===== src/rtl/uart_packet_ctrl_pkg.sv =====
// Shared types and constants for the UART packet controller: FSM states, error codes,
// clock/baud defaults shared with the receiver, and the timeout-length helper.
package uart_packet_ctrl_pkg;

  typedef enum logic [2:0] {
    ST_HUNT    = 3'd0,
    ST_LEN     = 3'd1,
    ST_PAYLOAD = 3'd2,
    ST_CHECK   = 3'd3,
    ST_DRAIN   = 3'd4
  } state_e;

  localparam logic [1:0] ERR_CHK = 2'd0;
  localparam logic [1:0] ERR_LEN = 2'd1;
  localparam logic [1:0] ERR_TMO = 2'd2;
  localparam logic [1:0] ERR_OVR = 2'd3;

  localparam logic [31:0] DEFAULT_FREQUENCY = 32'd50_000_000;
  localparam logic [31:0] DEFAULT_SPEED     = 32'd9600;

  // Inter-byte timeout expressed in system clock cycles.
  function automatic logic [31:0] timeout_cycles(input logic [31:0] freq,
                                                 input logic [31:0] speed,
                                                 input logic [31:0] bits);
    return (freq / speed) * bits;
  endfunction

endpackage


===== src/rtl/uart_packet_ctrl_pkt_buffer.sv =====
// Payload store for one frame: DEPTH x 8 register array with a single write port and a
// registered read port (rdata follows raddr one cycle later).
module uart_packet_ctrl_pkt_buffer #(
  parameter int DEPTH = 16,
  parameter int AW    = 4
) (
  input  logic          clk_i,
  input  logic          rst_ni,
  input  logic          we_i,
  input  logic [AW-1:0] waddr_i,
  input  logic [7:0]    wdata_i,
  input  logic [AW-1:0] raddr_i,
  output logic [7:0]    rdata_o
);

  logic [7:0] mem_q [DEPTH];
  logic [7:0] rdata_q;

  // The array itself is never reset; only the read register is, so the output reads 0.
  always_ff @(posedge clk_i) begin
    if (we_i) begin
      mem_q[waddr_i] <= wdata_i;
    end
  end

  always_ff @(posedge clk_i or negedge rst_ni) begin
    if (!rst_ni) begin
      rdata_q <= 8'h00;
    end else begin
      rdata_q <= mem_q[raddr_i];
    end
  end

  assign rdata_o = rdata_q;

endmodule


===== src/rtl/uart_packet_ctrl.sv =====
// Frames the UART receiver byte stream (SYNC, LEN, payload, CHK), verifies the XOR
// checksum and streams the buffered payload to the command decoder over valid/ready.
module uart_packet_ctrl
  import uart_packet_ctrl_pkg::*;
#(
  parameter logic [31:0] FREQUENCY    = DEFAULT_FREQUENCY,
  parameter logic [31:0] SPEED        = DEFAULT_SPEED,
  parameter logic [7:0]  SYNC_BYTE    = 8'hA5,
  parameter int          MAX_LEN      = 16,
  parameter logic [31:0] TIMEOUT_BITS = 32'd30
) (
  input  logic       CLK_i,
  input  logic       reset_ni,
  input  logic       rx_ready_i,
  input  logic [7:0] rx_data_i,
  output logic [7:0] pkt_data_o,
  output logic       pkt_valid_o,
  input  logic       pkt_ready_i,
  output logic       pkt_last_o,
  output logic       pkt_err_o,
  output logic [1:0] err_code_o
);

  localparam int          AW        = (MAX_LEN > 1) ? $clog2(MAX_LEN) : 1;
  localparam logic [7:0]  MAX_LEN_B = 8'(MAX_LEN);
  localparam logic [31:0] TMO_LIMIT = timeout_cycles(FREQUENCY, SPEED, TIMEOUT_BITS);

  state_e      state_q, state_d;
  logic [7:0]  len_q, len_d;
  logic [7:0]  chk_q, chk_d;
  logic [7:0]  wPtr_q, wPtr_d;
  logic [7:0]  rPtr_q, rPtr_d;
  logic [31:0] tmoCnt_q, tmoCnt_d;
  logic        rxReady_q;
  logic        valid_q, valid_d;
  logic        last_q, last_d;
  logic        err_q, err_d;
  logic [1:0]  errCode_q, errCode_d;

  logic        byteEvent;
  logic        inFrame;
  logic        bufWe;
  logic [7:0]  bufRdata;

  assign byteEvent = rx_ready_i & ~rxReady_q;
  assign inFrame   = (state_q == ST_LEN) || (state_q == ST_PAYLOAD) || (state_q == ST_CHECK);

  uart_packet_ctrl_pkt_buffer #(
    .DEPTH (MAX_LEN),
    .AW    (AW)
  ) u_buf (
    .clk_i   (CLK_i),
    .rst_ni  (reset_ni),
    .we_i    (bufWe),
    .waddr_i (wPtr_q[AW-1:0]),
    .wdata_i (rx_data_i),
    .raddr_i (rPtr_d[AW-1:0]),
    .rdata_o (bufRdata)
  );

  always_ff @(posedge CLK_i or negedge reset_ni) begin
    if (!reset_ni) begin
      state_q   <= ST_HUNT;
      len_q     <= 8'h00;
      chk_q     <= 8'h00;
      wPtr_q    <= 8'h00;
      rPtr_q    <= 8'h00;
      tmoCnt_q  <= 32'd0;
      rxReady_q <= 1'b0;
      valid_q   <= 1'b0;
      last_q    <= 1'b0;
      err_q     <= 1'b0;
      errCode_q <= 2'd0;
    end else begin
      state_q   <= state_d;
      len_q     <= len_d;
      chk_q     <= chk_d;
      wPtr_q    <= wPtr_d;
      rPtr_q    <= rPtr_d;
      tmoCnt_q  <= tmoCnt_d;
      rxReady_q <= rx_ready_i;
      valid_q   <= valid_d;
      last_q    <= last_d;
      err_q     <= err_d;
      errCode_q <= errCode_d;
    end
  end

  always_comb begin
    state_d   = state_q;
    len_d     = len_q;
    chk_d     = chk_q;
    wPtr_d    = wPtr_q;
    rPtr_d    = rPtr_q;
    tmoCnt_d  = 32'd0;
    valid_d   = 1'b0;
    last_d    = 1'b0;
    err_d     = 1'b0;
    errCode_d = errCode_q;
    bufWe     = 1'b0;

    case (state_q)
      ST_HUNT: begin
        if (byteEvent && (rx_data_i == SYNC_BYTE)) begin
          state_d = ST_LEN;
        end
      end
      ST_LEN: begin
        if (byteEvent) begin
          if ((rx_data_i == 8'h00) || (rx_data_i > MAX_LEN_B)) begin
            err_d     = 1'b1;
            errCode_d = ERR_LEN;
            state_d   = ST_HUNT;
          end else begin
            len_d   = rx_data_i;
            chk_d   = rx_data_i;
            wPtr_d  = 8'h00;
            state_d = ST_PAYLOAD;
          end
        end
      end
      ST_PAYLOAD: begin
        if (byteEvent) begin
          bufWe  = 1'b1;
          chk_d  = chk_q ^ rx_data_i;
          wPtr_d = wPtr_q + 8'd1;
          if (wPtr_q == (len_q - 8'd1)) begin
            state_d = ST_CHECK;
          end
        end
      end
      ST_CHECK: begin
        if (byteEvent) begin
          if (rx_data_i == chk_q) begin
            rPtr_d  = 8'h00;
            state_d = ST_DRAIN;
          end else begin
            err_d     = 1'b1;
            errCode_d = ERR_CHK;
            state_d   = ST_HUNT;
          end
        end
      end
      ST_DRAIN: begin
        valid_d = 1'b1;
        // A byte arriving while the previous payload is still draining has nowhere to go.
        if (byteEvent) begin
          err_d     = 1'b1;
          errCode_d = ERR_OVR;
        end
        if (valid_q && pkt_ready_i) begin
          if (last_q) begin
            valid_d = 1'b0;
            state_d = ST_HUNT;
          end else begin
            rPtr_d = rPtr_q + 8'd1;
          end
        end
        last_d = valid_d && (rPtr_d == (len_q - 8'd1));
      end
      default: begin
        state_d = ST_HUNT;
      end
    endcase

    // A byte in the same cycle as expiry wins: the counter clears instead of firing.
    if (inFrame && !byteEvent) begin
      if (tmoCnt_q == (TMO_LIMIT - 32'd1)) begin
        err_d     = 1'b1;
        errCode_d = ERR_TMO;
        state_d   = ST_HUNT;
      end else begin
        tmoCnt_d = tmoCnt_q + 32'd1;
      end
    end
  end

  assign pkt_data_o  = bufRdata;
  assign pkt_valid_o = valid_q;
  assign pkt_last_o  = last_q;
  assign pkt_err_o   = err_q;
  assign err_code_o  = errCode_q;

endmodule


===== config.mk =====
export PLATFORM = ihp-sg13g2
export DESIGN_NAME = uart_packet_ctrl
export DESIGN_NICKNAME = d
export VERILOG_FILES = /design/src/rtl/uart_packet_ctrl_pkg.sv /design/src/rtl/uart_packet_ctrl_pkt_buffer.sv /design/src/rtl/uart_packet_ctrl.sv
export SDC_FILE = /design/constraint.sdc
export NUM_CORES = 1
export LEC_CHECK = 0
export BUFFER_PORTS_ARGS = -buffer_cell sg13g2_buf_2
export CORE_ASPECT_RATIO = 1.75
export CORE_MARGIN = 22
export CORE_UTILIZATION = 50
export CTS_BUF_LIST = sg13g2_buf_4 sg13g2_buf_8
export DETAILED_ROUTE_END_ITERATION = 10
export PLACE_DENSITY_LB_ADDON = 0.12
export SLEW_MARGIN = 20
export SYNTH_ARGS = -nofsm -noshare
export SYNTH_HDL_FRONTEND = slang
export SYNTH_SLANG_ARGS = --single-unit

===== constraint.sdc =====
create_clock -name CLK_i -period 1.8 [get_ports CLK_i]
set_input_delay 0.18 -clock CLK_i [delete_from_list [all_inputs] [get_ports CLK_i]]
set_output_delay 0.18 -clock CLK_i [all_outputs]
set_load 0.05 [all_outputs]

; Word-level counts from Yosys, hierarchy flattened
; Memories as Yosys holds them, arrays and structs flattened. A register that Yosys moved wholly into a read port is not among the register bits.
; Cells that the tools add are included.
; Widths: inputs -> output; s select.
[word_totals]
inputBits = 12
reg_bits = 73
output_inout_bits = 13
ramBits = 128
n_memories = 1
[op_classes]
reduce_logical = 16
n_lt_le_gt_ge = 1
n_bitwise = 4
n_addsub = 4
n_eq_ne = 14
mux = 52
[memory_table]
columns = memory, depth, word_bits, rd, rd_ports_with_merged_regs, write_ports, line_no
row1 = u_buf.mem_q, 16, 8, 1, 1, 1, uart_packet_ctrl_pkt_buffer.sv:16  ; logic [7:0] mem_q [DEPTH];
[op_table]
columns = cell, count
row1 = $mux 8, 11
row2 = $mux 32, 2
row3 = $pmux 8 s2, 3
row4 = $add 32x1->32 const B, 1
row5 = $eq 32x18->1 const B, 1
row6 = $mux 3, 10
row7 = $eq 8x8->1, 3
row8 = $add 8x1->8 const B, 2
row9 = $mux 2, 8
row10 = $mux 1, 15
row11 = $pmux 3 s5, 1
row12 = $eq 8x8->1 const B, 1
row13 = $gt 8x5->1 const B, 1
row14 = $logic_not 8->1, 1
row15 = $ne 2x2->1 const B, 4
row16 = $sub 8x1->8 const B, 1
row17 = $xor 8x8->8, 1
row18 = $eq 3x2->1 const B, 2
row19 = $pmux 2 s3, 1
row20 = $reduce_and 3->1, 2
row21 = $logic_and 1x1->1, 4
row22 = $reduce_and 4->1, 1
row23 = $reduce_bool 2->1, 2
row24 = $eq 3x1->1 const B, 1
row25 = 8 further kinds, 12

; Longest topological paths before layout
; Gate-level depths: netlist (run 1).
[logic_depth]
depth_word = 7
depth_mapped = 12
mapped_depth_nobuf = 8

; By module
; From an unflattened synthesis (run 1), not the netlist that was laid out.
[hier_totals]
hier_cells = 868
area_unflattened_um2 = 18850.8
[modules_own_cells]
columns = mod, cells_each, instances, seq_area_each_um2, area_each_um2
row1 = uart_packet_ctrl_pkt_buffer, 394, 1, 6662.5, 11330.3
row2 = uart_packet_ctrl, 474, 1, 3576.2, 7520.5

; Worst setup path after synthesis (run 1)
; No wires, ideal clock.
[synth_timing]
path_kind = flip-flop to flip-flop
from = register valid_q (netlist: pkt_valid_o)
to = register last_q (netlist: pkt_last_o)
n_path_buf = 2
period_less_slack_ps = 1617
stages_incl_launch_ff = 10
t_required_ps = 1670
setup_time_ps = 130
arrival_time_ps = 1487
setup_slack_ps = 183
path_cell_list = dfrbpq_1 nand3b_1 buf_2 nor4_1 and3_1 buf_2 and3_1 xnor2_1 nand4_1 nor3_1
[synth_between]
elab_chain_cells = 6
word_cells_on_any_way = 8
[synth_rtl]
columns = item, line_no
row1 = start: declaration, uart_packet_ctrl.sv:35  ; logic valid_q, valid_d;
row2 = start signal: assignment, uart_packet_ctrl.sv:82  ; valid_q <= valid_d;
row3 = $logic_and 1x1->1 (*), uart_packet_ctrl.sv:151  ; if (valid_q && pkt_ready_i) begin
row4 = $mux 8, uart_packet_ctrl.sv:151
row5 = $mux 8, uart_packet_ctrl.sv:102  ; case (state_q)
row6 = $eq 8x8->1, uart_packet_ctrl.sv:159  ; last_d = valid_d && (rPtr_d == (len_q - 8'd1));
row7 = $logic_and 1x1->1 (*), uart_packet_ctrl.sv:159
row8 = $mux 1 (*), uart_packet_ctrl.sv:102
row9 = via last_d, uart_packet_ctrl.sv:36  ; logic last_q, last_d;
row10 = end signal: assignment, uart_packet_ctrl.sv:83  ; last_q <= last_d;
row11 = end: declaration, uart_packet_ctrl.sv:36
; The timed path passes the listed nets; every way through them passes the cells marked *. The select of a mux whose other input is x is not followed.
; A chain may end at the register's enable or synchronous reset.

; Worst setup path after layout (run 1)
[layout_timing]
from = input port rx_ready_i
to = register u_buf.rdata_q[2] (netlist: u_buf.rdata_o[2]), read port of u_buf.mem_q
[layout_between]
elab_chain_cells = 3
[layout_rtl]
columns = item, line_no
row1 = start: declaration, uart_packet_ctrl.sv:14  ; input logic rx_ready_i,
row2 = $and 1x1->1, uart_packet_ctrl.sv:45  ; assign byteEvent = rx_ready_i & ~rxReady_q;
row3 = $mux 8, uart_packet_ctrl.sv:133  ; if (byteEvent) begin
row4 = $pmux 8 s2, uart_packet_ctrl.sv:102
row5 = end: declaration, uart_packet_ctrl_pkt_buffer.sv:17  ; logic [7:0] rdata_q;
; Every way passes these cells. The select of a mux whose other input is x is not followed.

==> flow_metrics.env, run 1 <==
export IMPL_crit_path_start_kind="input port"
export IMPL_wl_um=37400
export IMPL_gp_congestion=0.475
export IMPL_fin_nets=1317
export IMPL_ys_flop_type="dfrbpq_1"
export IMPL_via_per_inst=6.19
export IMPL_synthTopCellsByArea="dfrbpq_1, mux2_1, nor2_1"
export IMPL_cp_max_fo=7
export IMPL_whs_ns=0.157
export IMPL_hold_viol=0
export IMPL_grt_pass1_wl_um=57100
export IMPL_status="finished, final reports clean"
export IMPL_dieHeight_um=307
export IMPL_power_density_mw_per_mm2=420
export IMPL_crit_chain="dlygate4sd3_1 > buf_2 > nand2b_1 > nor3_2 > nand3_1 > buf_4 > buf_1 > nand3_1 > buf_1 > nor2_1 > or4_1 > nand4_1"
export IMPL_antenna_found_initial=0
export IMPL_syn_cell_area_mm2=0.0197
export IMPL_root_buffer="buf_8"
export IMPL_max_vdd_ir_drop_mv=13.8
export IMPL_yosysTopAreaCell="dfrbpq_1"
export IMPL_worst_path_stages=12
export IMPL_vias=8083
export IMPL_cts_buffers=32
export IMPL_synth_yosys_seq_area_share=0.519
export IMPL_end_kind="flip-flop"
export IMPL_yosysTopAreaCellShare=0.519
export IMPL_drive_gt1_frac=0.100
export IMPL_clkSinkCount=209
export IMPL_grt_use_total=0.0839
export IMPL_fin_crit_sh=0.929
export IMPL_area_delta_synth_final_pct=12.8
export IMPL_drc=0
export IMPL_arrival_ns=1.82
export IMPL_maxSlewHeadroom=0.833
export IMPL_slew_violations=0
export IMPL_grt_pass1_vias=8088
export IMPL_dieArea_mm2=0.0596
export IMPL_synth_cells=1062
export IMPL_grt_ovfl_total=0
export IMPL_metal2_length_um=21800
export IMPL_hpwl_um=28300
export IMPL_r2r_cells=11
export IMPL_synth_seq_cells=209
export IMPL_clockBufferDepth=3
export IMPL_min_period_ns=1.67
export IMPL_coreArea_mm2=0.0391
export IMPL_critical_path_max_stage_delay_ns=0.34
export IMPL_wl_metal4_um=1720
export IMPL_numPlacedInstances=1267
export IMPL_n_tap_cell=0
export IMPL_die_width_um=194
export IMPL_power_leakage_nw=1150
export IMPL_critPathSlowestCell="dlygate4sd3_1"
export IMPL_insertion_delay_ns=0.27
export IMPL_yosysMostFrequentCell="dfrbpq_1"
export IMPL_cts_tree="done"
export IMPL_drtAntennaViolNets=0
export IMPL_p_total_mw=9.34
export IMPL_clk_pin_slew_ns=0.03
export IMPL_maxCapViolations=0
export IMPL_clock_skew_ns=0.0151
export IMPL_yosysWarningCount=1
export IMPL_synth_cell_type_count=38
export IMPL_syn_avg_cell_area_um2=18.6
export IMPL_dr_pass1_iters=5
export IMPL_placed_cell_area_mm2=0.0213
export IMPL_grt_max_degree=9
export IMPL_diodes=0
export IMPL_drtIter0Drc=606
export IMPL_report_final_setup_viol=0
export IMPL_drv_fanout=0
export IMPL_final_cells=1306
export IMPL_crit_required_ns=1.94
export IMPL_crit_buf_inv=5
export IMPL_portBuffers=24
export IMPL_cts_htree_levels=2
export IMPL_std_cell_rows=69
export IMPL_path_class="in -> reg"
export IMPL_path_delay_family="buffers and inverters"
export IMPL_synth_common_cells="dfrbpq_1, mux2_1, nor2_1"
export IMPL_metal3WireLength_um=13900
export IMPL_hold_class="in -> async"
export IMPL_io_pins=25
export IMPL_design_area_mm2=0.0223
export IMPL_worst_pin_slew_ns=0.420
export IMPL_initial_core_util=0.505
export IMPL_timing_fmax_ghz=0.598
export IMPL_drt_wirelength_per_cell_um=28.7
==> cells in the final DEF (no fill, tap or decap), types with 29 or more instances in the layout <==
master,count
buf_1,99
buf_2,50
buf_8,43
dfrbpq_1,209
mux2_1,151
nand2_1,54
nand2b_1,43
nand3_1,47
nand4_1,46
nor2_1,128
nor2b_1,32
o21ai_1,52
tiehi,128
xnor2_1,29
xor2_1,37
==> through the flow <==
step | setup TNS (ns) | worst slack, ns | util
2_1_floorplan | 0 | 0.183 | -
3_3_place_gp | -0.109 | -0.0577 | 0.546
3_5_place_dp | -0.0772 | -0.0533 | 0.546
4_1_cts | 0 | 0.0481 | 0.568
5_1_grt | -0.0240 | -0.0145 | 0.570
6_report | 0 | 0.127 | 0.570
==> final timing paths <==
check	startpoint	endpoint	slack, ns
worst max register to register	pkt_last_o	u_buf.rdata_o[2]	0.13
max in group asynchronous	reset_ni	wPtr_q[0]	1.03
worst max-delay path	rx_ready_i	u_buf.rdata_o[2]	0.13
worst min-delay path	reset_ni	wPtr_q[6]	0.16
min in group CLK_i	pkt_ready_i	pkt_valid_o	0.19
worst min register to register	err_code_o[1]	err_code_o[1]	0.28
==> timing repair <==
| action | in CTS | in global routing |
|---|---|---|
| endpoints found under the hold margin | 1 | 0 |
| endpoints found under the setup margin | 3 | 17 |
| gates resized for setup | 0 | 10 |
| pin swaps | 0 | 7 |
| setup buffers | 2 | 1 |
| hold buffers | 1 | 0 |
==> where the power goes <==
part	switching [mW]	internal, mW
registers	0.0575	6.38
logic	0.226	0.161
clock network	1.15	1.36
total	1.44	7.91
==> layout make-up <==
| cell class | count | area (um2) |
|---|---|---|
| Clock buffer | 33 | 778 |
| Multi-Input combinational cell | 742 | 8540 |
| Fill cell | 2144 | 16800 |
| Tie cell | 128 | 929 |
| Inverter | 17 | 99.8 |
| Sequential cell | 209 | 10200 |
| Clock inverter | 2 | 23.6 |
| Timing Repair Buffer | 175 | 1640 |
==> logic make-up (layout without fill, tap and decap cells) <==
logic type,Yosys count,after routing,synth area share
simple gates,436,436,0.200
flops,209,209,0.519
mux,151,151,0.139
buf+inv,110,227,0.0500
compound gates,89,89,0.0438
xor+xnor,66,66,0.0485
other cells,1,128,0.000368
==> registers in the layout, summed over array words and instances (netlist names) <==
name and count:
pkt_last_o 1, pkt_err_o 1, rPtr_q 8, rxReady_q 1
wPtr_q 8, state_q 3, pkt_valid_o 1, u_buf.rdata_o 8
len_q 8, err_code_o 2, tmoCnt_q 32, chk_q 8
u_buf.mem_q 128
==> metal layers <==
layer	vias to the layer above	track usage	part of all wire
Metal1	4173	-	-
Metal2	3702	0.232	0.58
Metal3	206	0.112	0.37
Metal4	2	0.00416	0.046
Metal5	-	0	0.00051
Note: power is estimated with default switching activity, not from simulation.
==> inputs of run 2 (changes only) <==
ABC_AREA = 1   (was unset)
==> flow_metrics.env, run 2 <==
export IMPL_root_buffer="buf_8"
export IMPL_dr_pass1_iters=5
export IMPL_drv_fanout=0
export IMPL_r2r_slack_ns=-0.15
export IMPL_crit_path_start_kind="flip-flop"
export IMPL_grt_use_total=0.0912
export IMPL_use_metal3=0.112
export IMPL_design_area_mm2=0.0226
export IMPL_grt_pass1_vias=8734
export IMPL_metal2_usage=0.265
export IMPL_io_pins=25
export IMPL_drtAntennaViolNets=0
export IMPL_end_kind="flip-flop"
export IMPL_grt_use_metal4=0.00720
export IMPL_yosysWarningCount=1
export IMPL_syn_cell_area_mm2=0.0184
export IMPL_power_leakage_nw=960
export IMPL_synth_cells=1191
export IMPL_arrival_ns=2.09
export IMPL_cts_buffers=32
export IMPL_initial_core_util=0.510
export IMPL_ys_flop_type="dfrbpq_1"
export IMPL_violations="setup timing"
export IMPL_crit_required_ns=1.94
export IMPL_crit_start="chk_q[2]"
export IMPL_hold_class="in -> async"
export IMPL_std_cell_rows=66
export IMPL_clockBufferDepth=3
export IMPL_clk_pin_slew_ns=0.03
export IMPL_cp_max_fo=8
export IMPL_grt_most_used_layer="Metal2"
export IMPL_cts_tree="done"
export IMPL_gp_congestion=0.483
export IMPL_synthTopCellsByArea="dfrbpq_1, o21ai_1, nand2_1"
export IMPL_grt_ovfl_total=0
export IMPL_layout_setup_ws_ns=-0.151
export IMPL_maxCapViolations=0
export IMPL_wl_metal4_um=2900
export IMPL_die_width_um=189
export IMPL_area_delta_synth_final_pct=22.8
export IMPL_largest_reg_flops=128
export IMPL_yosysTopAreaCell="dfrbpq_1"
export IMPL_n_tap_cell=0
export IMPL_synth_cell_type_count=26
export IMPL_p_total_mw=14.6
export IMPL_path_class="reg -> reg"
export IMPL_wl_um=38600
export IMPL_antenna_found_initial=0
export IMPL_min_period_ns=1.95
export IMPL_status="finished with violations"
export IMPL_fin_crit_sh=1.08
export IMPL_timing_fmax_ghz=0.513
export IMPL_r2r_cells=17
export IMPL_placed_cell_area_mm2=0.0210
export IMPL_pre_cts_ws_ns=-0.248
export IMPL_layout_common_cells="dfrbpq_1, o21ai_1, nand2_1, buf_1, tiehi"
export IMPL_hold_viol=0
export IMPL_synth_seq_cells=209
export IMPL_crit_end="u_buf.rdata_o[3]"
export IMPL_setup_tns_ns=-0.765
export IMPL_final_common_cell="dfrbpq_1"
export IMPL_cts_htree_levels=2
export IMPL_yosysTopAreaCellShare=0.557
export IMPL_report_final_setup_viol=13
export IMPL_syn_avg_cell_area_um2=15.4
export IMPL_power_density_mw_per_mm2=645
export IMPL_synth_common_cells="dfrbpq_1, nand2_1, o21ai_1"
export IMPL_drtIter0Drc=671
export IMPL_hpwl_um=29300
export IMPL_synth_yosys_seq_area_share=0.557
export IMPL_rsz0062_at_grt="yes"
export IMPL_r2r_start="chk_q[2]"
export IMPL_yosysMostFrequentCell="dfrbpq_1"
export IMPL_grt_pass1_wl_um=59200
export IMPL_coreArea_mm2=0.0360
export IMPL_nFillCells=1892
export IMPL_metal2_length_um=22200
export IMPL_drc=0
export IMPL_maxSlewHeadroom=0.855
export IMPL_worst_pin_slew_ns=0.363
export IMPL_grt_max_degree=9
export IMPL_metal3WireLength_um=13500
export IMPL_via_per_inst=5.95
export IMPL_drt_wirelength_per_cell_um=24.6
export IMPL_slew_violations=0
export IMPL_regMostFlops="u_buf.mem_q"
export IMPL_top_regs="u_buf.mem_q: 128 flops, tmoCnt_q: 32 flops"
export IMPL_clkSinkCount=209
export IMPL_vias=9316
export IMPL_fin_nets=1577
export IMPL_portBuffers=24
export IMPL_insertion_delay_ns=0.28
export IMPL_diodes=0
export IMPL_clock_skew_ns=0.0134
export IMPL_drive_gt1_frac=0.114
export IMPL_fin_util=0.626
export IMPL_dieHeight_um=298
export IMPL_dieArea_mm2=0.0562
export IMPL_max_vdd_ir_drop_mv=36.0
export IMPL_r2r_end="u_buf.rdata_o[3]"
## run 2: how the worst min path moves through the flow
stage	from	to	slack, ns	cells after the start
3_5_place_dp	u_buf.mem_q[13][2]	u_buf.mem_q[13][2]	0.28	2
2_1_floorplan	rx_ready_i	rxReady_q	0.21	0
3_3_place_gp	u_buf.mem_q[9][0]	u_buf.mem_q[9][0]	0.28	2
5_1_grt	reset_ni	err_code_o[1]	0.13	1
4_1_cts	reset_ni	err_code_o[1]	0.14	1
6_report	reset_ni	pkt_err_o	0.15	1
## run 2: cell type report
class | count | area, um2 | share of cell area
Multi-Input combinational cell | 787 | 7130 | 0.316
Inverter | 129 | 715 | 0.0317
Clock buffer | 33 | 778 | 0.0345
Sequential cell | 209 | 10200 | 0.454
Clock inverter | 2 | 23.6 | 0.00104
Tie cell | 128 | 929 | 0.0411
Timing Repair Buffer | 278 | 2760 | 0.122
## run 2: cell families after synthesis
kind of cell	Yosys count	synth area share
other	1	0.000395
buffers and inverters	194	0.0639
XOR/XNOR	39	0.0308
AO/OA/AOI/OAI	276	0.137
AND/OR/NAND/NOR	472	0.211
flip-flops	209	0.557
## run 2: metrics by stage
stage | hold slack (ns) | cells
final | 0.151 | 1566
after global routing | 0.126 | 1566
after CTS | 0.136 | 1569
after detailed placement | 0.279 | 1488
after global placement | 0.277 | 1488
after floorplan | 0.212 | 1318
## run 2: layer usage
metal	share of wire	vias to the layer above
Metal1	-	4714
Metal2	0.57	4265
Metal3	0.35	335
Metal4	0.075	2
Metal5	0.00098	-
## run 2: worst max-delay path: stages, from the launching register on
cell and delay (ns):
dfrbpq_2 0.19, xnor2_1 0.10, buf_1 0.11, inv_2 0.05
nor4_2 0.11, nand4_1 0.19, nand2_2 0.07, inv_2 0.04
nand2_1 0.04, nand2_2 0.07, buf_8 0.10, buf_2 0.10
buf_2 0.11, a21oi_2 0.07, o21ai_1 0.09, nand3_1 0.07
nand3_1 0.23, nand2_1 0.08
## run 2: repair_timing
| action | 4_1_cts | 5_1_grt |
|---|---|---|
| hold buffers | 1 | 0 |
| setup buffers | 49 | 6 |
| pin swaps | 31 | 28 |
| endpoints found under the hold margin | 1 | 0 |
| setup endpoints to repair | 14 | 38 |
| gates resized for setup | 34 | 41 |
## run 2: power breakdown
part	internal, mW	switching [mW]
logic	1.49	1.80
registers	8.20	0.535
clock network	1.36	1.17
==> inputs of run 3 (changes only) <==
CORE_UTILIZATION = 63   (was 50)
==> flow_metrics.env, run 3 (same netlist as run 2, synthesis figures left out) <==
export IMPL_end_kind="flip-flop"
export IMPL_n_tap_cell=0
export IMPL_p_switching_mw=3.46
export IMPL_regMostFlops="u_buf.mem_q"
export IMPL_p_sw_frac=0.242
export IMPL_worst_pin_slew_ns=0.330
export IMPL_p_total_mw=14.3
export IMPL_max_vdd_ir_drop_mv=12.5
export IMPL_clk_pin_slew_ns=0.03
export IMPL_grt_use_total=0.105
export IMPL_path_class="reg -> reg"
export IMPL_placed_cell_area_mm2=0.0207
export IMPL_drv_fanout=0
export IMPL_dieHeight_um=270
export IMPL_fin_nets=1533
export IMPL_worstHoldPathCells=3
export IMPL_maxSlewHeadroom=0.869
export IMPL_layout_setup_ws_ns=-0.0471
export IMPL_antenna_found_initial=0
export IMPL_violations="setup timing"
export IMPL_clockBufferDepth=3
export IMPL_report_final_setup_viol=5
export IMPL_io_pins=25
export IMPL_hold_class="in -> reg"
export IMPL_fin_util=0.780
export IMPL_final_common_cell="dfrbpq_1"
export IMPL_grt_max_degree=9
export IMPL_gp_congestion=0.528
export IMPL_drc=0
export IMPL_maxCapViolations=0
export IMPL_area_delta_synth_final_pct=21.6
export IMPL_clock_skew_ns=0.00816
export IMPL_status="finished with violations"
export IMPL_vias=9272
export IMPL_via_per_inst=6.09
export IMPL_drtAntennaViolNets=0
export IMPL_power_leakage_nw=523
export IMPL_pwr_share_comb=0.212
export IMPL_cts_htree_levels=2
export IMPL_grt_pass1_vias=8587
export IMPL_drt_wirelength_per_cell_um=24.8
export IMPL_clockPowerShare=0.175
export IMPL_crit_path_start_kind="flip-flop"
export IMPL_arrival_ns=1.99
export IMPL_grt_ovfl_total=0
export IMPL_r2r_cells=15
export IMPL_power_density_mw_per_mm2=638
export IMPL_timing_fmax_ghz=0.541
export IMPL_cp_max_fo=8
export IMPL_cts_tree="done"
export IMPL_hpwl_um=29000
export IMPL_min_period_ns=1.85
export IMPL_rsz0062_at_grt="yes"
export IMPL_coreArea_mm2=0.0287
export IMPL_grt_pass1_wl_um=57200
export IMPL_nFillCells=1260
export IMPL_portBuffers=24
export IMPL_die_width_um=173
export IMPL_crit_required_ns=1.95
export IMPL_design_area_mm2=0.0224
export IMPL_clkSinkCount=209
export IMPL_std_cell_rows=59
export IMPL_drtIter0Drc=513
export IMPL_insertion_delay_ns=0.27
export IMPL_fin_crit_sh=1.03
export IMPL_top_regs="u_buf.mem_q: 128 flops, tmoCnt_q: 32 flops"
export IMPL_hold_viol=0
export IMPL_layout_common_cells="dfrbpq_1, o21ai_1, nand2_1, buf_1, tiehi"
export IMPL_largest_reg_flops=128
export IMPL_root_buffer="buf_8"
export IMPL_dr_pass1_iters=4
export IMPL_seqPwrFrac=0.614
export IMPL_drive_gt1_frac=0.114
export IMPL_slew_violations=0
export IMPL_diodes=0
export IMPL_p_int_mw=10.8
export IMPL_cts_buffers=32
export IMPL_wl_um=37700
export IMPL_dieArea_mm2=0.0467
export IMPL_initial_core_util=0.641
==> run 3: area by class of cell <==
| class | count | area (um2) | share of cell area |
|---|---|---|---|
| clock buffer | 33 | 778 | 0.0348 |
| multi-input combinational | 787 | 7150 | 0.320 |
| tie | 128 | 929 | 0.0415 |
| sequential | 209 | 10200 | 0.458 |
| inverter | 129 | 724 | 0.0324 |
| clock inverter | 2 | 23.6 | 0.00105 |
| timing repair buffer | 234 | 2510 | 0.112 |
==> run 3: metrics by stage <==
| stage | setup WS (ns) | setup TNS [ns] | hold slack, ns | cells |
|---|---|---|---|---|
| finish | -0.0471 | -0.114 | 0.203 | 1522 |
| global route | -0.186 | -1.87 | 0.206 | 1522 |
| detailed placement | -0.125 | -1.16 | 0.278 | 1463 |
| global placement | -0.108 | -0.747 | 0.276 | 1463 |
| floorplan | -0.0536 | -0.0621 | 0.212 | 1318 |
| CTS | -0.0112 | -0.0136 | 0.189 | 1502 |
==> run 3: what timing repair did <==
action,CTS,global route
pin swaps,12,36
hold buffers,1,0
setup buffers,3,20
setup endpoints to repair,10,23
cloned,0,0
resized for setup,20,72
hold endpoints to repair,1,0
==> run 3: power by group through the flow <==
stage          combinational [mW]  clock (mW)  sequential, mW
3_3_place_gp                 2.65           0            8.77
4_1_cts                      2.81        2.49            8.74
5_1_grt                      3.34        2.65            8.83
3_5_place_dp                 2.75           0            8.79
6_report                     3.02        2.49            8.75
2_1_floorplan                1.70           0            8.72
==> run 3: path summary, 6_finish.rpt <==
path | start | endpoint | slack, ns
max | chk_q[1] | u_buf.rdata_o[4] | -0.05
min | rx_data_i[5] | u_buf.mem_q[14][5] | 0.20
max reg2reg | chk_q[1] | u_buf.rdata_o[4] | -0.05
min reg2reg | u_buf.mem_q[7][5] | u_buf.mem_q[7][5] | 0.29
max in group asynchronous | reset_ni | u_buf.rdata_o[6] | 1.10
min in group asynchronous | reset_ni | state_q[1] | 0.34
==> run 3: worst max-delay path: stages (launching register included) <==
cell and delay (ns):
dfrbpq_1 0.20, xnor2_1 0.11, inv_1 0.05, nor4_1 0.18
nand4_1 0.14, buf_2 0.12, nand2_2 0.06, o21ai_1 0.11
buf_2 0.14, buf_8 0.10, buf_1 0.08, a21oi_1 0.07
o21ai_1 0.07, nand3_1 0.05, nand3_1 0.20, nand2_1 0.06
==> run 3: layer usage <==
metal   vias up  track usage  wire length (um)
Metal1     4624            -                 -
Metal5        -            0                42
Metal3      403        0.124             13000
Metal2     4237        0.315             21700
Metal4        8      0.00701              3010
